**config.mk**
```make
export PLATFORM = asap7
export DESIGN_NAME = unsigned_16by8_seq_div
export DESIGN_NICKNAME = d
export VERILOG_FILES = /design/src/rtl/unsigned_16by8_seq_div.sv
export SDC_FILE = /design/constraint.sdc
export NUM_CORES = 1
export LEC_CHECK = 0
export BUFFER_PORTS_ARGS = -buffer_cell BUFx2_ASAP7_75t_R
export CAP_MARGIN = 20
export CORE_MARGIN = 1.2
export CORE_UTILIZATION = 37
export CORNER = BC
export CTS_CLUSTER_SIZE = 16
export DETAILED_ROUTE_END_ITERATION = 7
export PLACE_DENSITY_LB_ADDON = 0.25
export SYNTH_ARGS = -nofsm -noshare
export SYNTH_HDL_FRONTEND = slang
export SYNTH_SLANG_ARGS = --single-unit
```
**constraint.sdc**
```tcl
# times in ps, capacitances in fF
create_clock -name clk -period 370 [get_ports clk]
set_input_delay 18.5 -clock clk [delete_from_list [all_inputs] [get_ports clk]]
set_output_delay 18.5 -clock clk [all_outputs]
set_load 0.5 [all_outputs]
```
**src/rtl/unsigned_16by8_seq_div.sv**
```systemverilog
// Restoring unsigned divider, one quotient bit per clock: recovers z / y and z % y
// from a DW-bit product and a VW-bit operand, with valid/ready handshakes on both sides.
module unsigned_16by8_seq_div #(
   parameter int DW = 16,
   parameter int VW = 8
) (
   input  logic          clk,
   input  logic          rst_n,
   input  logic          in_valid,
   output logic          in_ready,
   input  logic [DW-1:0] dividend,
   input  logic [VW-1:0] divisor,
   output logic          out_valid,
   input  logic          out_ready,
   output logic [DW-1:0] quotient,
   output logic [VW-1:0] remainder,
   output logic          div_by_zero,
   output logic          q_ovf
);

   // state  | meaning
   // S_IDLE | waiting for operands, in_ready high
   // S_BUSY | shifting/subtracting one quotient bit per cycle
   // S_DONE | result presented, out_valid high until accepted
   localparam logic [1:0] S_IDLE = 2'd0;
   localparam logic [1:0] S_BUSY = 2'd1;
   localparam logic [1:0] S_DONE = 2'd2;

   localparam int CW = $clog2(DW);
   localparam logic [CW-1:0] CNT_LAST = CW'(DW - 1);

   logic [1:0]    state_q;
   logic [CW-1:0] cnt_q;
   logic [DW-1:0] dq_q;
   logic [VW:0]   r_q;
   logic [VW-1:0] divisor_q;

   logic [VW:0]   r_sh;
   logic [VW:0]   r_nx;
   logic [DW-1:0] dq_nx;
   logic          ge;

   assign in_ready  = (state_q == S_IDLE);
   assign out_valid = (state_q == S_DONE);

   always_comb begin
      r_sh  = {r_q[VW-1:0], dq_q[DW-1]};
      ge    = (r_sh >= {1'b0, divisor_q});
      r_nx  = ge ? (r_sh - {1'b0, divisor_q}) : r_sh;
      dq_nx = {dq_q[DW-2:0], ge};
   end

   always_ff @(posedge clk or negedge rst_n) begin
      if (!rst_n) begin
         state_q     <= S_IDLE;
         cnt_q       <= '0;
         dq_q        <= '0;
         r_q         <= '0;
         divisor_q   <= '0;
         quotient    <= '0;
         remainder   <= '0;
         div_by_zero <= 1'b0;
         q_ovf       <= 1'b0;
      end else begin
         case (state_q)
            S_IDLE: begin
               if (in_valid) begin
                  dq_q      <= dividend;
                  r_q       <= '0;
                  divisor_q <= divisor;
                  cnt_q     <= '0;
                  if (divisor == '0) begin
                     quotient    <= '1;
                     remainder   <= dividend[VW-1:0];
                     div_by_zero <= 1'b1;
                     q_ovf       <= 1'b1;
                     state_q     <= S_DONE;
                  end else begin
                     state_q <= S_BUSY;
                  end
               end
            end
            S_BUSY: begin
               dq_q  <= dq_nx;
               r_q   <= r_nx;
               cnt_q <= cnt_q + 1'b1;
               if (cnt_q == CNT_LAST) begin
                  // remainder is always below the divisor, so the top bit is dropped
                  quotient    <= dq_nx;
                  remainder   <= r_nx[VW-1:0];
                  div_by_zero <= 1'b0;
                  q_ovf       <= |dq_nx[DW-1:VW];
                  state_q     <= S_DONE;
               end
            end
            S_DONE: begin
               if (out_ready) state_q <= S_IDLE;
            end
            default: state_q <= S_IDLE;
         endcase
      end
   end

endmodule

```
# Word level (Yosys, flattened, before mapping)
# Cells that the tools add are included.
# totals
ff_bits,64
input_bits,28
out_inout_bits,28
# classes
addsub,2
n_lt_le_gt_ge,1
eq_ne,7
muxes,26
reduce_logical,8
# ops
operator,count
two-way mux 16 bit,4
case mux 16 bit (2 select lines),2
two-way mux 8 bit,5
case mux 8 bit (2 select lines),2
greater-or-equal comparator 9 x 8 -> 1 bit,1
zero test 8 bit,1
two-way mux 2 bit,4
case mux 4 bit (2 select lines),1
OR reduction 8 bit,1
subtractor 8 bit,1
case mux 2 bit (3 select lines),1
"adder 4 x 1 -> 4 bit, second input constant",1
"equality test 4 bit, second input constant",1
two-way mux 1 bit,4
two-way mux 4 bit,1
"!= test 2 x 1 -> 1 bit, second input constant",2
"!= test 2 bit, second input constant",2
case mux 1 bit (2 select lines),2
AND reduction 2 bit,2
AND reduction 4 bit,1
AND reduction 3 bit,1
"equality test 2 x 1 -> 1 bit, second input constant",1
"equality test 2 bit, second input constant",1
zero test 2 bit,1
nonzero test 2 bit,1

# Logic depth before layout (Yosys ltp)
# Gate-level depths: netlist of the first run.
# depth
ltp_word,4
ltp_mapped,8
ltp_nobuf,8

# Least setup slack after synthesis of the first run
# Ideal clock, no wire load.
# synth_path
kind,register to register
start,reg divisor_q[4]
end,reg remainder[5]
arrival_time_ps,217.3
t_required_ps,355.3
slack_ps,138.0
stages_incl_launch_ff,9
n_path_buf,1
period_less_slack_ps,232.0
path_cell_list,DFFASRHQNx1 > XNOR2x1 > AND2x4 > AND5x2 > AO221x1 > AO21x2 > BUFx6f > AND3x2 > OA31x2
# synth_via
elab_chain_len,4
word_cells_on_any_way,5
cone_classes,add/sub: 1; order compare: 1; mux: 3
# synth_lines
item,line,rtl
"start, declared",36,logic [VW-1:0] divisor_q;
"start signal, assigned",70,divisor_q <= divisor;
subtractor 8 bit or greater-or-equal comparator 9 x 8 -> 1 bit (tied branches),"49, 48",
two-way mux 8 bit *,49,"r_nx = ge ? (r_sh - {1'b0, divisor_q}) : r_sh;"
two-way mux 8 bit *,87,if (cnt_q == CNT_LAST) begin
case mux 8 bit (2 select lines) *,65,case (state_q)
"end signal, assigned",74,remainder <= dividend[VW-1:0];
"end signal, assigned",90,remainder <= r_nx[VW-1:0];
"end, declared",16,"output logic [VW-1:0] remainder,"
# Every way passes the cells marked *; elsewhere a longest branch is shown, timed or not. The select of a mux whose other input is x is not followed.
# A chain may end at the register's enable or synchronous reset.

# Final worst setup path of the first run
# layout_path
start,reg state_q[1]
end,reg remainder[7]
# layout_via
elab_chain_len,3
word_cells_on_any_way,8
cone_classes,eq/ne: 4; mux: 1; reduce/logical: 3
# layout_lines
item,line,rtl
"start, declared",32,logic [1:0] state_q;
"start signal, assigned",55,state_q <= S_IDLE;
"start signal, assigned",77,state_q <= S_DONE;
"start signal, assigned",79,state_q <= S_BUSY;
equality test 2 x 1 -> 1 bit or zero test 2 bit (tied branches),65,
"!= test 2 bit (no source line), or another cell as far along",--,
AND reduction 4 bit (no source line),--,
# Parallel ways exist; a longest one is shown, timed or not.

==> impl_results.md, run 1 <==
* DP Wirelength at 796 microns
* Depth of the most critical reg-to-reg path at 7
* Number of global-route vias before repair at 3505
* Area leader, netlist: DFFASRHQNx1
* Critical Path AT at 318 ps
* Minimum clock period at approximately 280 ps
* Final setup viols at 0
* Final Non-Filler Cells at 581
* Logic pwr share at 56.8%
* Startpoint types: register
* Net Sw Frac at 42.3%
* Num CTS Buffers at 9
* Post-synth top area share at 46.0%
* Hold Vio Cnt, Final at 0
* Layout area overhead at 22.8%
* Top_reg_cell synth: DFFASRHQNx1
* Slew at the pin with the worst max-slew slack at around 240 ps
* Cells after DPL at 539
* Fin area at between 60 and 70 sq um
* Power, Total at between 0.0015 and 0.002 W
* First-pass DRT Iterations at 4
* End point of the critical path: remainder[7]
* R2R Setup Slk at 91 ps
* Pleak at 32.1 nW
* CTS Sinks at 64
* Internal power at 0.000996 W
* First-pass GRT wire length at 1750 microns
* # fillers at 726
* Total track usage at 6.56%
* 1st-iter DRT viols at 84
* Mapped Area at 52.8 sq um
* Sequential power share at roughly a third
* GPL Wtd Cong at 0.540
* Worst-skew pair later-pin latency at about 46 ps
* Fin. max-slew vios at 0
* DR vias/cell at 6.54
* Number of I/O port buffers at 55
* Clk buf depth at 2
* HP Class: in2reg
* Yosys warning total at 1
* Setup CP Type: reg2reg
* Setup TNS at 0 ps
* Core Footprint at 138 sq um
* Critical Path, Cell by Cell: AND2x6, AO21x1, AO21x1, BUFx3, OR3x1, INVx1, AOI221x1
* Sequential cell area fraction in the yosys report at 46.0%
* Clock Skew at 2.82 ps
* CTS tree: built
* Top cells by area, synth: DFFASRHQNx1 46%, AOI21x1 5.7%, NAND2x1 5.1%, OA211x2 5.1%, AO21x1 4.6%
* Post-DP Area at 61.2 sq um
* Final WL at between 1000 and 1500 microns
* Post-Syn Instances at 348
* WL M2 at roughly 430 microns
* # hold bufs at CTS at 25
* Unique masters post-synth at 45
* Nets at between 500 and 600
* H-Tree Depth at 3
* IO Pins at 56
* N_diodes at 0
* Worst Slack Setup Final at 90.9 ps
* Crit path largest cell delay at 70 ps
* Share of post-route cells with drive strength above 1 at 34.9%
* Top cells by count, synth: 64 x DFFASRHQNx1, 43 x INVx1, 31 x NAND2x1
* Area of the die at a little over 200 sq um
* M3 WL post-DR at ~520 microns
* Most used cell, CP: AO21x1
* Power per cell area at 26600 mW/mm^2
* Switching power at between 0.0007 and 0.0008 W
* CTS resizes at 0
* Die Y at between 10 and 15 microns
* Post-CTS setup buffer count at 0
* Number of synthesized register bits at 64
* Num rows at 43
* GRT Residual Overflow at 0
* Crit path capture type: register
* Fin crit share at 75.4%
* Clock-pin slew on the worst setup and hold paths at 17 ps
* Clk root buf: BUFx4
* Share of async-settable or async-resettable flops after synthesis at 100%
* Most numerous cell in the Yosys netlist: DFFASRHQNx1
* Fmax at 3580 MHz
* Slowest cell on crit path: DFFASRHQNx1
* VDD IR-drop max at 6.78 mV
* Via count at between 3k and 4k
* Crit. Startpoint: state_q[1]
* Die X at 14.3 microns
* Initial Util at between 30% and 40%
* Largest net degree at the start of global routing at 65
* Slew headroom at 25.0%
* Pre-CTS setup slack at 98.0 ps
* Clock network fraction of total power at 11.4%
* M4 Routed Length at 88 microns
* Critical path data required time at approximately 410 ps
* Wire per inst at between 1.5 and 2 microns
* Critical Path Fanout Max at 19
* Status: finished clean
* Residual DRC at 0
* Mean Syn Cell Area at 0.152 sq um
* R2R Path End: remainder[7]
* Post-DRT Antenna Nets at 0
* Max Cap Viol at 0
* Worst r2r src: state_q[1]
* RSZ-0062 raised after global routing: false
==> cell type report <==
| cell class | count | area, sq um | share of cell area (%) |
|---|---|---|---|
| Tap cell | 86 | 2.51 | 3.87 |
| Tie cell | 64 | 2.80 | 4.32 |
| Inverter | 46 | 2.07 | 3.19 |
| Clock buffer | 12 | 1.40 | 2.16 |
| Multi-Input combinational cell | 219 | 24.9 | 38.5 |
| Sequential cell | 64 | 24.3 | 37.4 |
| Timing Repair Buffer | 86 | 6.52 | 10.1 |
| Clock inverter | 4 | 0.321 | 0.495 |
==> layout by cell type, fill, tap and decap left out, drive strengths merged, types with 9 or more instances in the layout <==
cell and instances:
AOI21 26, DFFASRHQN 64, OA211 23, AO21 30, TIEHI 64, NOR2 11
NAND2 31, INV 50, BUF 98, AND3 16, OA21 9
==> metal layers <==
metal	GRT usage [%]	share of wire (%)	up-vias
M4	1.71	8.1	34
M1	-	-	1428
M7	0	0	-
M5	2.79	3.5	2
M3	12.4	48	192
M2	15.3	40	2143
M6	0	0	0
==> worst min-delay path by stage <==
| stage | end | cells after the start | slack (ps) | start |
|---|---|---|---|---|
| global placement | divisor_q[7] | 2 | 34 | divisor[7] |
| CTS | dq_q[15] | 4 | 0.4 | dividend[15] |
| finish | dq_q[7] | 4 | 3 | dividend[7] |
| global route | dq_q[5] | 4 | 1 | dividend[5] |
| floorplan | cnt_q[0] | 0 | 2 | rst_n |
| detailed placement | divisor_q[2] | 2 | 34 | divisor[2] |
==> registers in the layout, summed over array words and instances, names as in the netlist <==
name	cells
q_ovf	1
quotient	16
div_by_zero	1
state_q	2
r_q	8
dq_q	16
remainder	8
cnt_q	4
divisor_q	8
==> stage by stage <==
stage | util (%) | hold WS [ps]
final | 47.0 | 2.65
after global routing | 47.0 | 1.30
after CTS | 46.9 | 0.355
after detailed placement | 44.4 | 34.4
after global placement | 44.2 | 34.3
after floorplan | - | 1.60
==> worst max-delay path, delay by kind of cell, from the launching register on <==
| family | cells | cell delay (ps) |
|---|---|---|
| compound gates | 3 | 88 |
| buf+inv | 2 | 47 |
| flops | 1 | 70 |
| simple gates | 2 | 62 |
==> power by group through the flow <==
stage | clock network, W | registers (W) | logic, W
after floorplan | 0 | 0.000527 | 0.000878
after global placement | 0 | 0.000555 | 0.000961
after detailed placement | 0 | 0.000556 | 0.000975
after CTS | 0.000200 | 0.000549 | 0.000982
after global routing | 0.000208 | 0.000558 | 0.00103
final | 0.000196 | 0.000549 | 0.000979
==> cell families after synthesis <==
group / Yosys count / synth area share, %
other: 1 / 0.0829
and+or+nand+nor: 82 / 14.9
buffers and inverters: 64 / 6.71
AOI/OAI and AO/OA: 123 / 28.0
adders and majority gates: 3 / 0.884
DFF: 64 / 46.0
xor gates and xnor gates: 11 / 3.40
Note: power is estimated with default switching activity, not from simulation.
==> inputs of run 2 (changes only) <==
==> constraint.sdc (replaced) <==
# times in ps, capacitances in fF
create_clock -name clk -period 240 [get_ports clk]
set_input_delay 12 -clock clk [delete_from_list [all_inputs] [get_ports clk]]
set_output_delay 12 -clock clk [all_outputs]
set_load 0.5 [all_outputs]
==> impl_results.md, run 2 (synthesized netlist as in run 1, its figures left out) <==
* Minimum clock period at roughly 230 ps
* Pleak at roughly 34 nW
* Die Y at between 10 and 15 microns
* GRT Residual Overflow at 0
* RSZ-0062 raised after global routing: false
* Hold slack at around 3.5 ps
* Largest net degree at the start of global routing at 65
* Status: finished clean
* Clock Skew at 2.96 ps
* Wire per inst at 1.82 microns
* Total track usage at under 10%
* Worst-skew pair later-pin latency at 46 ps
* Slew headroom at 67.6%
* Critical Path Fanout Max at 10
* DR vias/cell at ~6.4
* Clock-pin slew on the worst setup and hold paths at about 14 ps
* Worst r2r src: divisor_q[1]
* Share of post-route cells with drive strength above 1 at 38.3%
* HP Class: in2reg
* Multi-input logic area at 24.9 sq um
* # fillers at roughly 730
* N_diodes at 0
* CTS resizes at 0
* R2R Path End: remainder[5]
* First-pass GRT wire length at about 1800 microns
* H-Tree Depth at 3
* GPL Wtd Cong at 0.583
* Most frequent cells in the layout: 91 x BUFx2, 64 x DFFASRHQNx1, 64 x TIEHIx1
* Critical Path AT at 265 ps
* Critical path data required time at 271 ps
* Min-Delay Startpoint: divisor[0]
* Nets at 549
* IO Pins at between 50 and 60
* Layout area overhead at 27.1%
* Hold Vio Cnt, Final at 0
* DP Wirelength at about 830 microns
* Fin crit share at 97.7%
* Crit path capture type: register
* Final WL at 1110 microns
* Depth of the most critical reg-to-reg path at 7
* Initial Util at between 30% and 40%
* 1st-iter DRT viols at 87
* First-pass DRT Iterations at 4
* Residual DRC at 0
* Power per cell area at 40700 mW/mm^2
* Slew at the pin with the worst max-slew slack at 104 ps
* Num CTS Buffers at 9
* Number of global-route vias before repair at approximately 3.8k
* Post-DRT Antenna Nets at 0
* Top flop regs: dq_q (16), quotient (16)
* Final setup viols at 0
* Hold Path End: divisor_q[0]
* R2R Setup Slk at 5 ps
* Register Area at 24.3 sq um
* Startpoint types: register
* CTS Sinks at 64
* Max Cap Viol at 0
* Most common cell after layout, fill and taps aside: BUFx2
* Via count at 3917
* Fmax at roughly 4300 MHz
* Num rows at 43
* Worst Hold Depth at 4
* CTS tree: built
* Number of I/O port buffers at 55
* Setup CP Type: reg2reg
* Area of the die at 206 sq um
* Fin. max-slew vios at 0
* Clk root buf: BUFx4
* Setup TNS at 0 ps
* Clk buf depth at 2
* Core Footprint at around 140 sq um
* Die X at approximately 14 microns
* VDD IR-drop max at 13.0 mV
==> run 2: worst max path at each step <==
stage | startpoint | to | slack [ps] | cells past startpoint
detailed placement | divisor_q[1] | remainder[5] | 8 | 7
global placement | divisor_q[1] | remainder[5] | 12 | 7
CTS | divisor_q[1] | remainder[5] | 6 | 7
finish | divisor_q[1] | remainder[5] | 5 | 7
global route | divisor_q[1] | remainder[5] | 2 | 7
floorplan | divisor_q[4] | remainder[5] | 8 | 8
==> run 2: per-stage QoR <==
stage | utilization, % | instance area (sq um) | instances | worst slack [ps] | power [W]
finish | 48.7 | 67.1 | 608 | 5.46 | 0.00273
global route | 48.7 | 67.1 | 608 | 1.64 | 0.00284
CTS | 48.7 | 67.1 | 608 | 6.12 | 0.00275
detailed placement | 45.7 | 63.0 | 560 | 8.45 | 0.00245
global placement | 45.7 | 63.0 | 560 | 12.0 | 0.00243
floorplan | - | 55.5 | 411 | 7.99 | 0.00217
==> run 2: where the power goes <==
| part | internal (W) | leakage, nW | total, W | switching (W) |
|---|---|---|---|---|
| combinational | 0.000813 | 24.9 | 0.00165 | 0.000835 |
| clock | 0.000160 | 1.26 | 0.000289 | 0.000129 |
| sequential | 0.000639 | 7.73 | 0.000798 | 0.000159 |
==> run 2: area by class of cell <==
type                            count  area share, %
Clock buffer                       13           2.35
Inverter                           46           3.08
Multi-Input combinational cell    219           37.2
Sequential cell                    64           36.2
Tap cell                           86           3.74
Tie cell                           64           4.17
Timing Repair Buffer              116           13.3
==> run 2: routing by layer <==
| layer | wire length, microns | track usage [%] | share of wire (%) |
|---|---|---|---|
| M2 | 448 | 16.1 | 40 |
| M3 | 529 | 12.9 | 48 |
| M4 | 87 | 1.93 | 7.8 |
| M5 | 43 | 2.57 | 3.9 |
| M6 | 0 | 0 | 0 |
| M7 | 0 | 0 | 0 |
==> run 2: timing repair <==
action	in CTS	in global routing
hold buffers	35	0
endpoints found under the setup margin	0	0
setup buffers	0	0
hold endpoints to repair	94	0
==> run 2: worst max-delay path, stage by stage (launching register included) <==
cell,delay [ps]
DFFASRHQNx1,54
INVx3,12
OA211x2,30
AOI221x1,22
AO21x2,26
AO21x2,28
AND3x2,27
OA31x2,22
==> inputs of run 3 (changes only) <==
--- a/config.mk
+++ b/config.mk
@@ -12,6 +12,7 @@
 export CORNER = BC
 export CTS_CLUSTER_SIZE = 16
 export DETAILED_ROUTE_END_ITERATION = 7
+export HOLD_SLACK_MARGIN = 10.0
 export PLACE_DENSITY_LB_ADDON = 0.25
 export SYNTH_ARGS = -nofsm -noshare
 export SYNTH_HDL_FRONTEND = slang
==> impl_results.md, run 3 (synthesized netlist as in run 1, its figures left out) <==
* Status: finished clean
* Core Footprint at ~140 sq um
* VDD IR-drop max at 13.2 mV
* Wire per inst at 1.80 microns
* Most common cell after layout, fill and taps aside: BUFx2
* Number of global-route vias before repair at 3941
* Crit path capture type: register
* Startpoint types: register
* M4 Routed Length at 86 microns
* Slew headroom at between 60% and 70%
* Max Cap Viol at 0
* Net Sw Frac at 40.9%
* Clock Skew at between 2 and 3 ps
* Area of the die at 206 sq um
* DP Wirelength at 831 microns
* Clk buf depth at 2
* Num rows at 43
* H-Tree Depth at 3
* GRT Residual Overflow at 0
* Switching power at 0.00114 W
* Die Y at 14.3 microns
* Clock network fraction of total power at a little over a tenth
* GPL Wtd Cong at 0.583
* Largest net degree at the start of global routing at 55
* Critical Path AT at roughly 270 ps
* WL M2 at around 460 microns
* Final WL at 1140 microns
* First-pass GRT wire length at 1880 microns
* Total track usage at around 7%
* Via count at 4049
* Critical Path Fanout Max at 10
* Hold Vio Cnt, Final at 0
* Final setup viols at 0
* HP Class: in2reg
* Worst-skew pair later-pin latency at 45 ps
* Sequential power share at 28.7%
* Power, Total at 0.00278 W
* Power per cell area at 40300 mW/mm^2
* Logic pwr share at 60.8%
* Pleak at 35.0 nW
* DR vias/cell at 6.40
* Num CTS Buffers at 9
* Clk root buf: BUFx4
* Residual DRC at 0
* Internal power at 0.00164 W
* Clock-pin slew on the worst setup and hold paths at 15 ps
* Layout area overhead at 30.6%
* Post-CTS setup buffer count at 0
* Fin. max-slew vios at 0
* Nets at 574
* N_diodes at 0
* Die X at roughly 14 microns
* CTS Sinks at 64
* 1st-iter DRT viols at 74
* M3 WL post-DR at approximately 560 microns
* Minimum clock period at between 200 and 250 ps
* First-pass DRT Iterations at 4
* CTS tree: built
* Share of post-route cells with drive strength above 1 at about two fifths
* Most frequent cells in the layout: 116 x BUFx2, 64 x DFFASRHQNx1, 64 x TIEHIx1
* Slew at the pin with the worst max-slew slack at 105 ps
* Setup TNS at 0 ps
* Fin area at 68.9 sq um
* Setup CP Type: reg2reg
* Top flop regs: dq_q (16), quotient (16)
* Critical path data required time at between 200 and 300 ps
* IO Pins at 56
* Post-DP Area at 63.0 sq um
* # fillers at around 730
* Initial Util at 38.3%
* Post-DRT Antenna Nets at 0
* Fmax at 4260 MHz
* Fin crit share at 97.8%
* Number of I/O port buffers at 55
* RSZ-0062 raised after global routing: false
==> run 3: routing by layer <==
layer	vias to the layer above	share of wire [%]	global-route usage, %
M7	-	0	0
M4	45	7.5	1.82
M6	0	0	0
M5	0	3.7	2.53
M2	2254	40	16.3
M3	214	49	13.5
M1	1536	-	-
==> run 3: cell type report <==
class	instances	area, sq um	share of cell area [%]
clock buffers	13	1.57	2.28
inverters	46	2.07	3.00
multi-input cells	219	24.9	36.2
flip-flops and latches	64	24.3	35.2
well taps	86	2.51	3.64
tie cells	64	2.80	4.06
repair buffers	141	10.8	15.6
==> run 3: metrics by stage <==
step / cells / utilization [%] / setup WS (ps) / hold slack (ps)
6_report: 633 / 50.0 / 5.32 / 11.8
5_1_grt: 633 / 50.0 / 1.64 / 10.1
4_1_cts: 633 / 50.0 / 6.12 / 10.0
3_5_place_dp: 560 / 45.7 / 8.45 / 27.9
3_3_place_gp: 560 / 45.7 / 12.0 / 27.8
2_1_floorplan: 411 / - / 7.99 / -4.90
==> run 3: worst paths after layout <==
| kind | from | end | slack (ps) | cells after the start |
|---|---|---|---|---|
| worst max-delay path | divisor_q[1] | remainder[5] | 5 | 7 |
| min in group asynchronous | rst_n | quotient[6] | 13 | 5 |
| worst min register to register | quotient[6] | quotient[6] | 39 | 1 |
| worst max register to register | divisor_q[1] | remainder[5] | 5 | 7 |
| max in group asynchronous | rst_n | quotient[13] | 178 | 6 |
| worst min-delay path | dividend[3] | dq_q[3] | 12 | 5 |
==> run 3: worst max-delay path: stages (launching register included) <==
cell         delay (ps)
DFFASRHQNx1          54
INVx3                12
OA211x2              30
AOI221x1             22
AO21x2               26
AO21x2               28
AND3x2               26
OA31x2               22
==> run 3: timing repair <==
| item | 4_1_cts | 5_1_grt |
|---|---|---|
| hold buffers | 60 | 0 |
| resized for setup | 0 | 0 |
| hold endpoints to repair | 98 | 0 |
==> run 3: power groups by stage <==
| stage | combinational [W] | clock, W | sequential, W |
|---|---|---|---|
| floorplan | 0.00135 | 0 | 0.000813 |
| global placement | 0.00162 | 0 | 0.000804 |
| detailed placement | 0.00164 | 0 | 0.000807 |
| CTS | 0.00169 | 0.000295 | 0.000797 |
| global route | 0.00176 | 0.000306 | 0.000809 |
| finish | 0.00169 | 0.000290 | 0.000798 |
